`src/rtl/rv_pkg.sv`:
```
// Shared RISC-V core definitions: register-file geometry and the x0 address.
// Used by the register file, the hazard logic and the pending-write scoreboard.
package rv_pkg;

  localparam int unsigned NUM_REGS   = 32;
  localparam int unsigned REG_ADDR_W = 5;

  typedef logic [REG_ADDR_W-1:0] reg_addr_t;

  localparam reg_addr_t X0 = '0;

endpackage

```
`src/rtl/reg_scoreboard_slot.sv`:
```
// One pending-write counter for a single architectural register.
// Ports:
//   clk, rst       clock (rising edge), asynchronous active-low reset
//   inc            a counted issue targets this register
//   dec            a writeback targets this register (flush already masked out)
//   clr            flush: clear the counter, overriding inc/dec
//   cnt            current pending count
//   nz / sat       count is non-zero / count is at its maximum
//   underflow_hit  dec arrived while the count was already zero
module reg_scoreboard_slot #(
  parameter int unsigned CNT_W = 2
) (
  input  logic             clk,
  input  logic             rst,
  input  logic             inc,
  input  logic             dec,
  input  logic             clr,
  output logic [CNT_W-1:0] cnt,
  output logic             nz,
  output logic             sat,
  output logic             underflow_hit
);

  localparam logic [CNT_W-1:0] ONE = CNT_W'(1);

  logic [CNT_W-1:0] r_cnt;
  logic             w_dec_eff;

  // A writeback only retires something when a write is actually pending.
  assign w_dec_eff = dec && nz;

  always_ff @(posedge clk or negedge rst) begin
    if (!rst) begin
      r_cnt <= '0;
    end else if (clr) begin
      r_cnt <= '0;
    end else if (inc && !w_dec_eff && !sat) begin
      r_cnt <= r_cnt + ONE;
    end else if (w_dec_eff && !inc) begin
      r_cnt <= r_cnt - ONE;
    end
  end

  assign cnt           = r_cnt;
  assign nz            = |r_cnt;
  assign sat           = &r_cnt;
  assign underflow_hit = dec && !nz;

endmodule

```
`src/rtl/reg_scoreboard.sv`:
```
// Per-register pending-write tracker at decode/issue. Withholds issue_ready
// on RAW hazards and on destination-counter saturation until writeback
// retires the producing write.
// Ports:
//   clk, rst                clock (rising edge), asynchronous active-low reset
//   issue_valid/issue_ready issue handshake; issue_ready is combinational
//   rs1, rs2, rs1_used, rs2_used  source operands
//   rd, rd_we               destination register and its write enable
//   wb_valid, wb_rd         writeback retiring one write
//   flush                   synchronous clear of all pending writes
//   busy                    per-register pending flags (bit 0 always 0)
//   outstanding             saturating total of pending writes
//   err_underflow           sticky: writeback to a register with nothing pending
module reg_scoreboard
  import rv_pkg::*;
#(
  parameter int unsigned CNT_W     = 2,
  parameter int unsigned WB_BYPASS = 1,
  parameter int unsigned OUT_W     = 4
) (
  input  logic                  clk,
  input  logic                  rst,
  input  logic                  issue_valid,
  output logic                  issue_ready,
  input  logic [REG_ADDR_W-1:0] rs1,
  input  logic [REG_ADDR_W-1:0] rs2,
  input  logic                  rs1_used,
  input  logic                  rs2_used,
  input  logic [REG_ADDR_W-1:0] rd,
  input  logic                  rd_we,
  input  logic                  wb_valid,
  input  logic [REG_ADDR_W-1:0] wb_rd,
  input  logic                  flush,
  output logic [NUM_REGS-1:0]   busy,
  output logic [OUT_W-1:0]      outstanding,
  output logic                  err_underflow
);

  localparam logic [CNT_W-1:0] CNT_ONE = CNT_W'(1);
  localparam logic [OUT_W-1:0] OUT_ONE = OUT_W'(1);

  logic [CNT_W-1:0]    w_cnt [NUM_REGS];
  logic [NUM_REGS-1:0] w_nz;
  logic [NUM_REGS-1:0] w_sat;
  logic [NUM_REGS-1:0] w_uf;

  logic             w_rs1_blk, w_rs2_blk, w_rd_blk;
  logic [CNT_W-1:0] w_rs1_cnt, w_rs2_cnt;
  logic             w_inc_any, w_dec_any;
  logic [OUT_W-1:0] r_out;
  logic             r_err;

  // Slot 0 is x0 and is never tracked.
  assign w_cnt[0] = '0;
  assign w_nz[0]  = 1'b0;
  assign w_sat[0] = 1'b0;
  assign w_uf[0]  = 1'b0;

  for (genvar i = 1; i < NUM_REGS; i++) begin : g_slot
    logic w_inc, w_dec;
    assign w_inc = w_inc_any && (rd == REG_ADDR_W'(i));
    assign w_dec = wb_valid && !flush && (wb_rd == REG_ADDR_W'(i));

    reg_scoreboard_slot #(.CNT_W(CNT_W)) u_slot (
      .clk           (clk),
      .rst           (rst),
      .inc           (w_inc),
      .dec           (w_dec),
      .clr           (flush),
      .cnt           (w_cnt[i]),
      .nz            (w_nz[i]),
      .sat           (w_sat[i]),
      .underflow_hit (w_uf[i])
    );
  end

  assign w_rs1_cnt = w_cnt[rs1];
  assign w_rs2_cnt = w_cnt[rs2];

  // A source whose last pending write is retiring this very cycle is not
  // blocked when bypassing is enabled.
  always_comb begin
    w_rs1_blk = rs1_used && (rs1 != X0) && (w_rs1_cnt != '0) &&
                !((WB_BYPASS != 0) && wb_valid && (wb_rd == rs1) && (w_rs1_cnt == CNT_ONE));
    w_rs2_blk = rs2_used && (rs2 != X0) && (w_rs2_cnt != '0) &&
                !((WB_BYPASS != 0) && wb_valid && (wb_rd == rs2) && (w_rs2_cnt == CNT_ONE));
    w_rd_blk  = rd_we && (rd != X0) && w_sat[rd] && !(wb_valid && (wb_rd == rd));
  end

  assign issue_ready = !w_rs1_blk && !w_rs2_blk && !w_rd_blk;

  assign w_inc_any = issue_valid && issue_ready && rd_we && (rd != X0) && !flush;
  assign w_dec_any = wb_valid && (wb_rd != X0) && w_nz[wb_rd] && !flush;

  always_ff @(posedge clk or negedge rst) begin
    if (!rst) begin
      r_out <= '0;
    end else if (flush) begin
      r_out <= '0;
    end else if (w_inc_any && !w_dec_any && (r_out != '1)) begin
      r_out <= r_out + OUT_ONE;
    end else if (w_dec_any && !w_inc_any && (r_out != '0)) begin
      r_out <= r_out - OUT_ONE;
    end
  end

  always_ff @(posedge clk or negedge rst) begin
    if (!rst) begin
      r_err <= 1'b0;
    end else if (|w_uf) begin
      r_err <= 1'b1;
    end
  end

  assign busy          = w_nz;
  assign outstanding   = r_out;
  assign err_underflow = r_err;

endmodule

```
`config.mk`:
```
export PLATFORM = asap7
export DESIGN_NAME = reg_scoreboard
export DESIGN_NICKNAME = d
export VERILOG_FILES = /design/src/rtl/rv_pkg.sv /design/src/rtl/reg_scoreboard_slot.sv /design/src/rtl/reg_scoreboard.sv
export SDC_FILE = /design/constraint.sdc
export NUM_CORES = 1
export LEC_CHECK = 0
export ABC_AREA = 1
export BUFFER_PORTS_ARGS = -buffer_cell BUFx2_ASAP7_75t_R
export CAP_MARGIN = 20
export CORE_ASPECT_RATIO = 0.5
export CORE_MARGIN = 1
export CORE_UTILIZATION = 50
export CORNER = BC
export CTS_BUF_LIST = BUFx8_ASAP7_75t_R BUFx16f_ASAP7_75t_R
export CTS_CLUSTER_SIZE = 20
export DETAILED_ROUTE_END_ITERATION = 12
export PLACE_DENSITY = 0.69
export SLEW_MARGIN = 20
export SYNTH_ARGS = -nofsm -noshare
export SYNTH_HDL_FRONTEND = slang
export SYNTH_SLANG_ARGS = --single-unit
```
`constraint.sdc`:
```
# times in ps, capacitances in fF
create_clock -name clk -period 450 [get_ports clk]
set_clock_uncertainty 5 [all_clocks]
set_input_delay 67.5 -clock clk [delete_from_list [all_inputs] [get_ports clk]]
set_output_delay 67.5 -clock clk [all_outputs]
set_load 1 [all_outputs]
```
# Yosys cells after proc, flatten, opt, wreduce, memory -nomap -nowiden
# Index checks and enable logic that the tools add are counted.
[op_classes]
add_sub_neg = 64
order_cmp = 4
eq_ne = 68
mux = 106
bitwise = 2
n_reduce_logical = 480
[ops]
columns = ["cell", "n"]
rows = [
  ["logical AND 1 bit", 245],
  ["two-way mux 2 bit", 97],
  ["== test 5 bit, second input constant", 32],
  ["zero test 1 bit", 133],
  ["nonzero test 3 bit", 32],
  ["== test 5 x 4 -> 1 bit, second input constant", 16],
  ["adder 2 x 1 -> 2 bit, second input constant", 31],
  ["AND reduction 2 bit", 31],
  ["OR reduction 2 bit", 31],
  ["subtractor 2 x 1 -> 2 bit, second input constant", 31],
  ["== test 5 x 3 -> 1 bit, second input constant", 8],
  ["OR reduction 31 bit", 1],
  ["binary-select mux 2 bit (select 5 bit)", 2],
  ["== test 5 x 2 -> 1 bit, second input constant", 4],
  ["nonzero test 5 bit", 4],
  ["== test 5 bit", 3],
  [">= comparator 6 bit, second input constant", 2],
  ["< comparator 5 x 6 -> 1 bit, second input constant", 2],
  ["two-way mux 4 bit", 3],
  ["inverter 5 -> 6 bit", 2],
  ["binary-select mux 1 bit (select 5 bit)", 2],
  ["== test 5 x 1 -> 1 bit, second input constant", 2],
  ["adder 4 x 1 -> 4 bit, second input constant", 1],
  ["== test 2 x 1 -> 1 bit, second input constant", 2],
  ["5 further kinds", 7],
]
[totals]
reg_bits = 67
elab_cells = 757

# Depth between registers and ports, before layout
# Gate-level depths: netlist of the first run.
[logic_depth]
word_depth = 21
mapped_depth = 20

# Hierarchy
# Synthesis of the first run repeated with hierarchy kept, for this count alone.
[unflattened]
cells_unflattened = 1470
area_unflattened_um2 = 165.425
[by_module_without_submodules]
columns = ["module", "n_inst", "cells_per_inst", "area_per_inst_um2"]
rows = [
  ["reg_scoreboard_slot", 31, 30, 3.528],
  ["reg_scoreboard", 1, 540, 56.046],
]

# Worst setup path after synthesis of the first run
# Ideal clock, no wire load.
[synth_path]
kind = "input-to-reg"
from = "in wb_rd[4]"
to = "reg r_out[2], in the netlist outstanding[2]"
setup_time_ps = 15.0
t_arrival_ps = 337.1
path_slack_ps = 92.8
stages = 18
path_buffers = 2
path_cell_list = "BUFx2 > XNOR2x2 > AND3x2 > NAND2x2 > OAI21x1 > AOI21x1 > NOR2x1 > INVx1 > OAI21x1 > NAND3x2 > BUFx6f > NOR2x1 > NAND2x1 > INVx1 > FAx1 > INVx1 > AND2x2 > OAI21x1"
[synth_via]
elab_chain_len = 16
[synth_lines]
columns = ["element", "line", "rtl"]
rows = [
  ["start, declared", "reg_scoreboard.sv:32", "input logic [REG_ADDR_W-1:0] wb_rd,"],
  ["== test 5 bit, on equally long branches", "reg_scoreboard.sv:84, reg_scoreboard.sv:86", ""],
  ["logical AND 1 bit, on equally long branches (2 in series)", "reg_scoreboard.sv:84, reg_scoreboard.sv:86", ""],
  ["zero test 1 bit, on equally long branches", "reg_scoreboard.sv:84, reg_scoreboard.sv:86", ""],
  ["logical AND 1 bit, on equally long branches", "reg_scoreboard.sv:83, reg_scoreboard.sv:85", ""],
  ["zero test 1 bit", "reg_scoreboard.sv:90", "assign issue_ready = !w_rs1_blk && !w_rs2_blk && !w_rd_blk;"],
  ["logical AND 1 bit (2 in series)", "reg_scoreboard.sv:90", ""],
  ["logical AND 1 bit (4 in series)", "reg_scoreboard.sv:92", "assign w_inc_any = issue_valid && issue_ready && rd_we && (rd != X0) && !flush;"],
  ["logical AND 1 bit / zero test 1 bit (equally long branches)", "reg_scoreboard.sv:100, reg_scoreboard.sv:102", ""],
  ["logical AND 1 bit, on equally long branches", "reg_scoreboard.sv:100, reg_scoreboard.sv:102", ""],
  ["two-way mux 4 bit / logical AND 1 bit (equally long branches)", "reg_scoreboard.sv:100, reg_scoreboard.sv:102", ""],
  ["two-way mux 4 bit / nonzero test 3 bit (equally long branches)", "n/a", ""],
  ["end signal, assigned", "reg_scoreboard.sv:101", "r_out <= r_out + OUT_ONE;"],
  ["end signal, assigned", "reg_scoreboard.sv:103", "r_out <= r_out - OUT_ONE;"],
  ["end, declared", "reg_scoreboard.sv:50", "logic [OUT_W-1:0] r_out;"],
]
# Several ways; a longest one is shown, not always the timed one. The select of a mux whose other input is x is not followed.
# A chain may end at the register's enable or synchronous reset.

# Final worst setup path of the first run
[layout_path]
from = "in rs1[0]"
to = "reg g_slot[8].u_slot.r_cnt[1]"
[layout_via]
elab_chain_len = 20
[layout_lines]
columns = ["element", "line", "rtl"]
rows = [
  ["start, declared", "reg_scoreboard.sv:25", "input logic [REG_ADDR_W-1:0] rs1,"],
  ["inverter 5 -> 6 bit (not written as such)", "reg_scoreboard.sv:77", "assign w_rs1_cnt = w_cnt[rs1];"],
  ["binary-select mux 2 bit (select 5 bit)", "reg_scoreboard.sv:77", ""],
  ["two-way mux 2 bit (not written as such) (2 in series)", "reg_scoreboard.sv:77", ""],
  ["== test 2 x 1 -> 1 bit", "reg_scoreboard.sv:84", "!((WB_BYPASS != 0) && wb_valid && (wb_rd == rs1) && (w_rs1_cnt == CNT_ONE));"],
  ["logical AND 1 bit", "reg_scoreboard.sv:84", ""],
  ["zero test 1 bit", "reg_scoreboard.sv:84", ""],
  ["logical AND 1 bit *", "reg_scoreboard.sv:83", "w_rs1_blk = rs1_used && (rs1 != X0) && (w_rs1_cnt != '0) &&"],
  ["zero test 1 bit *", "reg_scoreboard.sv:90", ""],
  ["logical AND 1 bit * (2 in series)", "reg_scoreboard.sv:90", ""],
  ["logical AND 1 bit * (4 in series)", "reg_scoreboard.sv:92", ""],
  ["logical AND 1 bit *", "reg_scoreboard.sv:61", "assign w_inc = w_inc_any && (rd == REG_ADDR_W'(i));"],
  ["logical AND 1 bit (2 in series)", "reg_scoreboard_slot.sv:37", "end else if (inc && !w_dec_eff && !sat) begin"],
  ["two-way mux 2 bit", "reg_scoreboard_slot.sv:37", ""],
  ["two-way mux 2 bit", "reg_scoreboard_slot.sv:35", "end else if (clr) begin"],
  ["end signal, assigned", "reg_scoreboard_slot.sv:38", "r_cnt <= r_cnt + ONE;"],
  ["end signal, assigned", "reg_scoreboard_slot.sv:40", "r_cnt <= r_cnt - ONE;"],
  ["end, declared", "reg_scoreboard_slot.sv:26", "logic [CNT_W-1:0] r_cnt;"],
]
# Mark *: on every way between the ends. The rest lies on a longest branch, timed or not. The select of a mux whose other input is x is not followed.

==> impl_results.md, run 1 <==
* Status: finished, final reports clean
* Switching Fraction at 48.6%
* Fin area at 166 um2
* Min-Delay Path Depth at 1
* Synth Cell Area at 161 um2
* Worst slew margin at 46.1%
* Routed wl M4 at 600 um
* P_leak at 0.0938 uW
* Post-DP HPWL at 3.47 mm
* CP max-delay cell: NOR2x2
* Area occupied by multi-input gates at 116 um2
* Final core utilization at 52.8%
* First-pass GRT wire length at 6.51 mm
* Worst Tran Pin Value at 173 ps
* DRT M2 WL at 1.47 mm
* Ys async rst share at 100%
* Total track usage at 13.2%
* Wirelength per Cell at 2.66 um
* Final worst-path cycle share at 89.1%
* Clock sink total at 67
* Final Non-Filler Cells at 1638
* H-tree Lvls at 3
* Sequential share of the synthesized area at 15.8%
* Final hold vios at 0
* Die height at 14.7 um
* Critical path arrival at 425 ps
* WP buf/inv at 3
* Cells after Synth at 1455
* Register area at 25.4 um2
* Full die area at 402 um2
* Share of cells above drive strength 1 at 17.5%
* Site Rows at 46
* Cell family with most CP delay: simple AND/OR/NAND/NOR gates
* Area after DPL at 164 um2
* Clock Tree Buf Depth at 2
* Post-CTS Resized at 0
* Startpoint types: input pin
* Syn Area/Cell at 0.111 um2
* First DRT Iteration DRCs at 252
* RSZ-0062 raised after global routing: no
* CP Max Fanout at 29
* FILL cells at 1754
* Warnings, synthesis at 1
* Hold Crit Class: flip-flop to flip-flop
* CP Class: input pin to flip-flop
* Flop pwr share at 25.9%
* Leading register cell type out of synthesis: DFFASRHQNx1
* DRT Wirelength at 4.37 mm
* Routed Antenna Nets at 0
* CP peak stage delay at 50 ps
* Clock Power Share at 21.7%
* Yosys cell types at 46
* Post-DR vias/cell at 7.95
* Worst path most repeated cell: NAND2x1
* Clock transition at path regs at 13 ps
* Root Buffer: BUFx8
* Initial Utilization at 51.1%
* CTS Hold Bufs at 0
* Vias in the first global route at 11600
* CP Data Required Time at 473 ps
* Placer congestion estimate at 0.638
* Largest net degree at the start of global routing at 60
* TNS Setup at 0 ps
* Gate power share at 52.5%
* PortBufs at 64
* Crit-path cells: BUFx2 -> BUFx3 -> OA21x2 -> OAI21x1 -> AOI21x1 -> NOR2x1 -> AOI21x1 -> NOR2x1 -> INVx1 -> OAI21x1 -> NAND3x2 -> NOR2x2 -> NAND2x1 -> NAND2x1 -> NAND2x1 -> NAND2x1 -> NAND2x1
* Skew-Pair Late Insertion Delay at 44 ps
* Cell-internal power at 499 uW
* FMAX at 2490 MHz
* CP Capture Type: flip-flop
* M3 wire length at 2.16 mm
* Total CTS buffers at 9
* Peak VDD IR at 1850 uV
* Endpoints failing setup at 0
* Sw power at 472 uW
* R2r worst-path depth at 16
* Total number of vias at 13000
* Iteration count of the initial detailed-routing pass at 4
* Final Max Tran Viols at 0
* Max Cap Viol at 0
* Fin crit period at 401 ps
* CTS tree: built
* Stages on the worst setup path at 17
* Remaining Overflow, GRT at 0
* Core Region at 315 um2
* Setup Buffers After CTS at 0
* Inst Count DP at 1623
* Diode count at 0
* Post-synthesis register bit count at 67
* Fin nets at 1547
* DR DRC count at 0
* Power per cell area at 5850 mW/mm2
* Layout area overhead at 3.34%
* Die Wd at 27.4 um
* I/O Pins at 66
-- Yosys cell counts, types with 22 or more instances --
library cell / count / area share [%]
DFFASRHQNx1: 67 / 16
NAND2x1: 274 / 15
OAI21x1: 116 / 8.4
AO21x1: 22 / 1.2
OR4x1: 36 / 2.3
AND2x2: 53 / 2.9
BUFx2: 59 / 2.7
NAND3x1: 74 / 7.4
INVx1: 196 / 5.3
AND4x1: 26 / 1.6
OA21x2: 24 / 1.5
AND3x1: 22 / 1.2
NOR2x1: 161 / 8.8
NAND2x2: 41 / 3.7
AOI21x1: 122 / 8.8
-- layer usage --
layer  vias to the layer above  GRT usage (%)  share of wire, %
M7                           -              0                 0
M6                           0              0                 0
M5                           0           2.71               3.1
M4                         166           4.10                14
M3                        1033           27.6                49
M2                        7083           29.3                34
M1                        4739              -                 -
-- per-stage QoR --
step	setup slack (ps)	hold slack, ps	total power, uW
2_1_floorplan	92.8	31.0	688
3_3_place_gp	21.6	32.3	752
3_5_place_dp	15.7	32.7	758
4_1_cts	61.7	33.3	968
5_1_grt	43.1	34.0	1000
6_report	48.9	33.2	972
-- registers in the layout, summed over array words and instances, names as in the netlist --
name,count
err_underflow,1
g_slot.u_slot.cnt,62
outstanding,4
-- worst paths after layout --
path / startpoint / endpoint / slack [ps]
setup / recovery: rs1[0] / g_slot[8].u_slot.cnt[1] / 49
hold / removal: err_underflow / err_underflow / 33
setup reg to reg: g_slot[7].u_slot.cnt[1] / g_slot[8].u_slot.cnt[1] / 62
hold reg to reg: err_underflow / err_underflow / 33
max in group asynchronous: rst / g_slot[18].u_slot.cnt[1] / 321
min in group asynchronous: rst / g_slot[24].u_slot.cnt[0] / 40
-- cells in the final DEF, fill, tap and decap left out, drive strengths merged, types with 11 or more instances in the layout --
| master | count |
|---|---|
| NOR3 | 18 |
| AO22 | 17 |
| NAND2 | 315 |
| BUF | 98 |
| OA21 | 24 |
| AND5 | 12 |
| AND2 | 53 |
| INV | 213 |
| NAND3 | 75 |
| AND4 | 26 |
| AND3 | 24 |
| TIEHI | 67 |
| AOI21 | 122 |
| NOR2 | 172 |
| DFFASRHQN | 67 |
| OAI21 | 116 |
| AO21 | 22 |
| OR4 | 36 |
| OR2 | 11 |
-- cell families after synthesis --
family,share of synthesized area [%]
other,0.0544
and+or+nand+nor,47.6
adders and majority gates,0.127
xor gates and xnor gates,1.23
buffers and inverters,12.1
AOI/OAI and AO/OA,23.1
DFF,15.8
-- area by class of cell --
class / count / share of cell area [%]
clock buffers: 12 / 1.26
clock inverters: 3 / 0.0965
inverters: 210 / 5.73
multi-input cells: 1076 / 69.7
flip-flops and latches: 67 / 15.3
well taps: 116 / 2.04
tie cells: 68 / 1.79
repair buffers: 86 / 4.07
-- power groups by stage --
stage / sequential [uW] / clock (uW) / combinational [uW]
after floorplan: 240 / 0 / 448
after global placement: 254 / 0 / 498
after detailed placement: 253 / 0 / 505
after CTS: 250 / 212 / 506
after global routing: 253 / 220 / 530
final: 251 / 210 / 510
No activity file was read; power rests on OpenSTA's default activity.
==> run 2, diff against run 1 <==
- CORE_UTILIZATION: 50 -> 63
- PLACE_DENSITY: 0.69 -> 0.84
==> run 2 against run 1 <==
  * Hold slack worse by 0.20 ps
  * Sequential share of layout area is 0.089 points higher
  * Cell area is 0.58% lower
  * Combinational power hardly changed
  * Clock-buffer cell count stayed put
  * Wire length is 4.6% lower
  * Utilization is 13 points higher
  * Global-route usage is 2.3 points higher
  * Largest cell class unchanged
==> impl_results.md, run 2 (synthesized netlist as in run 1, its figures left out) <==
* Startpoint types: input pin
* DR DRC count at 0
* Global routing usage on M2 at 33.1%
* Fin nets at 1546
* Final worst-path cycle share at 88.1%
* Critical path arrival at 420 ps
* Skew-Pair Late Insertion Delay at 44 ps
* M3 Use GR at 32.3%
* R2r endpoint: outstanding[2]
* Total track usage at 15.5%
* H-tree Lvls at 3
* Hold Crit Class: flip-flop to flip-flop
* Die Wd at 24.6 um
* Peak VDD IR at 2670 uV
* CTS Hold Bufs at 0
* Total number of vias at 13100
* Final Non-Filler Cells at 1603
* CP Max Fanout at 35
* M4 Usage GRT at 6.67%
* Most frequent cells in the layout: NAND2x1, INVx1, NOR2x1
* Clock sink total at 67
* First-pass GRT wire length at 6.35 mm
* Status: finished, final reports clean
* RSZ-0062 raised after global routing: no
* Top Usage Layer GRT: M2
* Largest net degree at the start of global routing at 60
* DRT Wirelength at 4.17 mm
* Hold slack final at 33.0 ps
* Cell family with most CP delay: simple AND/OR/NAND/NOR gates
* Post-DR vias/cell at 8.17
* PortBufs at 64
* FILL cells at 1284
* Post-DP HPWL at 3.28 mm
* Total CTS buffers at 9
* R2r worst-path depth at 18
* CTS tree: built
* Share of cells above drive strength 1 at 17.5%
* Setup Buffers After CTS at 0
* Routed Antenna Nets at 0
* Clock transition at path regs at 11 ps
* Wirelength per Cell at 2.60 um
* Flop2flop setup slack at 73 ps
* Core Region at 249 um2
* P_leak at 0.0938 uW
* Worst slew margin at 48.2%
* CP max-delay cell: INVx6
* Iteration count of the initial detailed-routing pass at 4
* Remaining Overflow, GRT at 0
* Placer congestion estimate at 0.649
* FMAX at 2520 MHz
* TNS Setup at 0 ps
* Fin crit period at 397 ps
* Hold endpoint: err_underflow
* Inst Count DP at 1588
* Root Buffer: BUFx8
* Layout area overhead at 2.74%
* Initial Utilization at 64.5%
* Diode count at 0
* Max Cap Viol at 0
* CP peak stage delay at 30 ps
* Hold Startpoint: err_underflow
* I/O Pins at 66
* CP Data Required Time at 473 ps
* Most common cell after layout, fill and taps aside: NAND2x1
* Power per cell area at 5890 mW/mm2
* Reg2reg start: g_slot[7].u_slot.cnt[1]
* Clock Tree Buf Depth at 2
* Final Max Tran Viols at 0
* First DRT Iteration DRCs at 236
* Endpoints failing setup at 0
* Max FFs per register at 62
* WP buf/inv at 6
* Worst Tran Pin Value at 166 ps
* Vias in the first global route at 12100
* Full die area at 327 um2
* Post-CTS Resized at 0
* Final hold vios at 0
* CP Capture Type: flip-flop
* Crit-path cells: BUFx2 -> INVx6 -> NAND2x1 -> AND3x4 -> INVx2 -> NAND2x1 -> NAND2x1 -> AOI21x1 -> NOR2x1 -> AOI21x1 -> NOR2x1 -> NAND3x2 -> BUFx6f -> NOR2x1 -> NAND2x1 -> INVx1 -> FAx1 -> INVx1 -> AND2x2 -> OAI21x1
* CP Class: input pin to flip-flop
* Min-Delay Path Depth at 1
* Site Rows at 41
* Worst path most repeated cell: NAND2x1
* Die height at 13.3 um
run 2: cell types whose count changed in the layout (fill, tap and decap cells not counted), sizes merged:
cell | before | now
BUF | 98 | 97
run 2: layer usage:
metal  wire [um]  part of all wire, %
M3          2050                   49
M5           120                  2.9
M2          1210                   29
M4           774                   19
M7             0                    0
M6             5                 0.12
run 2: area by class of cell:
| class | count | area (um2) | share of cell area (%) |
|---|---|---|---|
| Clock inverter | 3 | 0.160 | 0.0971 |
| Clock buffer | 12 | 2.10 | 1.27 |
| Timing Repair Buffer | 85 | 6.79 | 4.11 |
| Tie cell | 68 | 2.97 | 1.80 |
| Sequential cell | 67 | 25.4 | 15.4 |
| Tap cell | 82 | 2.39 | 1.45 |
| Multi-Input combinational cell | 1076 | 116 | 70.1 |
| Inverter | 210 | 9.52 | 5.76 |
run 2: how the worst max path moves through the flow:
stage / cells after the start / endpoint / from
CTS: 20 / outstanding[2] / rs2[0]
floorplan: 18 / outstanding[2] / wb_rd[4]
detailed placement: 20 / outstanding[2] / rs2[0]
finish: 20 / outstanding[2] / rs2[0]
global route: 20 / outstanding[2] / rs2[0]
global placement: 20 / outstanding[2] / rs2[0]
run 2: metrics by stage:
stage	worst slack, ps	power (uW)	instance area [um2]	util (%)
2_1_floorplan	92.8	688	164	-
3_3_place_gp	26.2	747	163	65.4
3_5_place_dp	19.8	756	163	65.4
4_1_cts	63.8	966	165	66.3
5_1_grt	45.2	1000	165	66.3
6_report	53.5	973	165	66.3
run 2: report_power, final:
group          switching (uW)  leakage (uW)  internal (uW)  total, uW
logic                     334        0.0845            176        511
registers                48.8       0.00739            202        251
clock network            90.0       0.00191            122        212
total                     473        0.0938            500        973
run 2: worst reg2reg max path: stages, from the launching register on:
cell	delay, ps
DFFASRHQNx1	56
INVx1	26
OA21x2	23
OAI21x1	9
AOI21x1	11
NOR2x1	13
AOI21x1	11
NOR2x1	13
INVx1	10
OAI21x1	12
NAND3x2	27
BUFx6f	28
NOR2x1	27
NAND2x1	21
INVx1	12
FAx1	17
INVx1	14
AND2x2	18
OAI21x1	9
==> run 3, diff against run 2 <==
- CTS_CLUSTER_DIAMETER: default -> 8
- REMOVE_ABC_BUFFERS: default -> 1
==> run 3 against run 2 <==
  * Clock power fell by 5%
  * Cell area grew 0.30%
  * Critical path depth down 1
  * Non-clock buffer count rose by 6
  * Largest cell class unchanged
  * Highest routed layer is now M7
==> impl_results.md, run 3 (synthesized netlist as in run 1, its figures left out) <==
* Post-DP HPWL at 3.27 mm
* Total number of vias at 13100
* Worst Tran Pin Value at 189 ps
* DR top layer: M7
* Worst setup endpoint: outstanding[2]
* Final hold vios at 0
* Area after DPL at 164 um2
* Final Max Tran Viols at 0
* Status: finished, final reports clean
* Core Region at 249 um2
* PortBufs at 64
* CP Max Fanout at 35
* Stages on the worst setup path at 19
* Largest net degree at the start of global routing at 59
* Remaining Overflow, GRT at 0
* DRT M2 WL at 1.21 mm
* Reg2reg start: g_slot[20].u_slot.cnt[0]
* Total CTS buffers at 9
* Final worst-path cycle share at 87.4%
* Wirelength per Cell at 2.57 um
* Routed Antenna Nets at 0
* Power per cell area at 5790 mW/mm2
* Die height at 13.3 um
* M3 wire length at 2.06 mm
* Total track usage at 15.4%
* Post-CTS Resized at 0
* R2r endpoint: outstanding[2]
* Full die area at 327 um2
* Routed wl M4 at 736 um
* P_leak at 0.0941 uW
* Setup Buffers After CTS at 0
* RSZ-0062 raised after global routing: no
* DRT Wirelength at 4.13 mm
* Hold Crit Class: flip-flop to flip-flop
* Placer congestion estimate at 0.677
* H-tree Lvls at 3
* CTS tree: built
* R2r worst-path depth at 18
* CP max-delay cell: BUFx3
* CP Data Required Time at 473 ps
* WP buf/inv at 5
* Min-Delay Path Depth at 1
* Max FFs per register at 62
* I/O Pins at 66
* Peak VDD IR at 2630 uV
* Max Cap Viol at 0
* Inst Count DP at 1594
* Iteration count of the initial detailed-routing pass at 4
* Overall power at 960 uW
* Root Buffer: BUFx8
* Fin nets at 1552
* Final Non-Filler Cells at 1610
* DR DRC count at 0
* Worst slew margin at 40.8%
* CP peak stage delay at 30 ps
* CTS Hold Bufs at 0
* Cell family with most CP delay: simple AND/OR/NAND/NOR gates
* TNS Setup at 0 ps
* Initial Utilization at 64.5%
* Critical path arrival at 417 ps
* Share of cells above drive strength 1 at 17.7%
* Endpoints failing setup at 0
* First DRT Iteration DRCs at 311
* Fin area at 166 um2
* Diode count at 0
* First-pass GRT wire length at 6.33 mm
* Skew-Pair Late Insertion Delay at 43 ps
* Post-DR vias/cell at 8.12
* Flop2flop setup slack at 72 ps
* Vias in the first global route at 12000
* FMAX at 2540 MHz
* Crit-path cells: BUFx2 -> INVx6 -> OA21x2 -> OAI21x1 -> NAND2x1 -> NAND2x1 -> AOI21x1 -> NOR2x1 -> AOI21x1 -> NOR2x1 -> NAND3x2 -> BUFx3 -> NOR2x1 -> NAND2x1 -> INVx1 -> FAx1 -> INVx1 -> AND2x2 -> OAI21x1
* CP Class: input pin to flip-flop
* Site Rows at 41
* Fin crit period at 393 ps
* Clock sink total at 67
* Startpoint types: input pin
* Most common cell after layout, fill and taps aside: NAND2x1
* Clock transition at path regs at 12 ps
* Setup ws final at 56.6 ps
* Clock Tree Buf Depth at 2
* Layout area overhead at 3.05%
* CP Capture Type: flip-flop
* Place WS at 23.3 ps
* Die Wd at 24.6 um
* Most frequent cells in the layout: NAND2x1, INVx1, NOR2x1
* CP startpoint: rs2[0]
[run 3: worst min path at each step]
stage                   from             to  slack (ps)
2_1_floorplan  err_underflow  err_underflow          31
3_3_place_gp   err_underflow  err_underflow          32
3_5_place_dp   err_underflow  err_underflow          32
4_1_cts        err_underflow  err_underflow          33
5_1_grt        err_underflow  err_underflow          34
6_report       err_underflow  err_underflow          33
[run 3: report_power, final]
group	switching, uW	internal, uW
Combinational	333	177
Clock	88.4	113
Sequential	46.7	202
[run 3: area by class of cell]
cell class | count | area [um2]
inverter | 210 | 9.52
clock inverter | 5 | 0.248
clock buffer | 11 | 1.92
fill | 1298 | 83.5
sequential | 67 | 25.4
tie | 68 | 2.97
timing repair buffer | 91 | 7.38
multi-input combinational | 1076 | 116
tap | 82 | 2.39
[run 3: stage by stage]
stage	utilization (%)	hold WS, ps
floorplan	-	31.0
global placement	65.6	32.3
detailed placement	65.6	32.2
CTS	66.5	32.8
global route	66.5	34.4
finish	66.5	33.0
[run 3: worst reg2reg max path, stage delays in order, from the launching register on]
cell         delay, ps
DFFASRHQNx1         59
INVx1               28
OA21x2              24
OAI21x1              9
AOI21x1             11
OAI21x1             12
INVx1               10
NOR2x1               9
NOR2x1              11
OAI21x1             12
NAND3x2             27
BUFx3               31
NOR2x1              24
NAND2x1             21
INVx1               13
FAx1                18
INVx1               14
AND2x2              18
OAI21x1              8
[run 3: per-layer routing]
layer | track usage [%] | vias to the layer above
M4 | 5.44 | 162
M3 | 32.3 | 1189
M6 | 0 | 2
M7 | 0 | -
M2 | 33.6 | 6967
M5 | 3.46 | 2
M1 | - | 4748
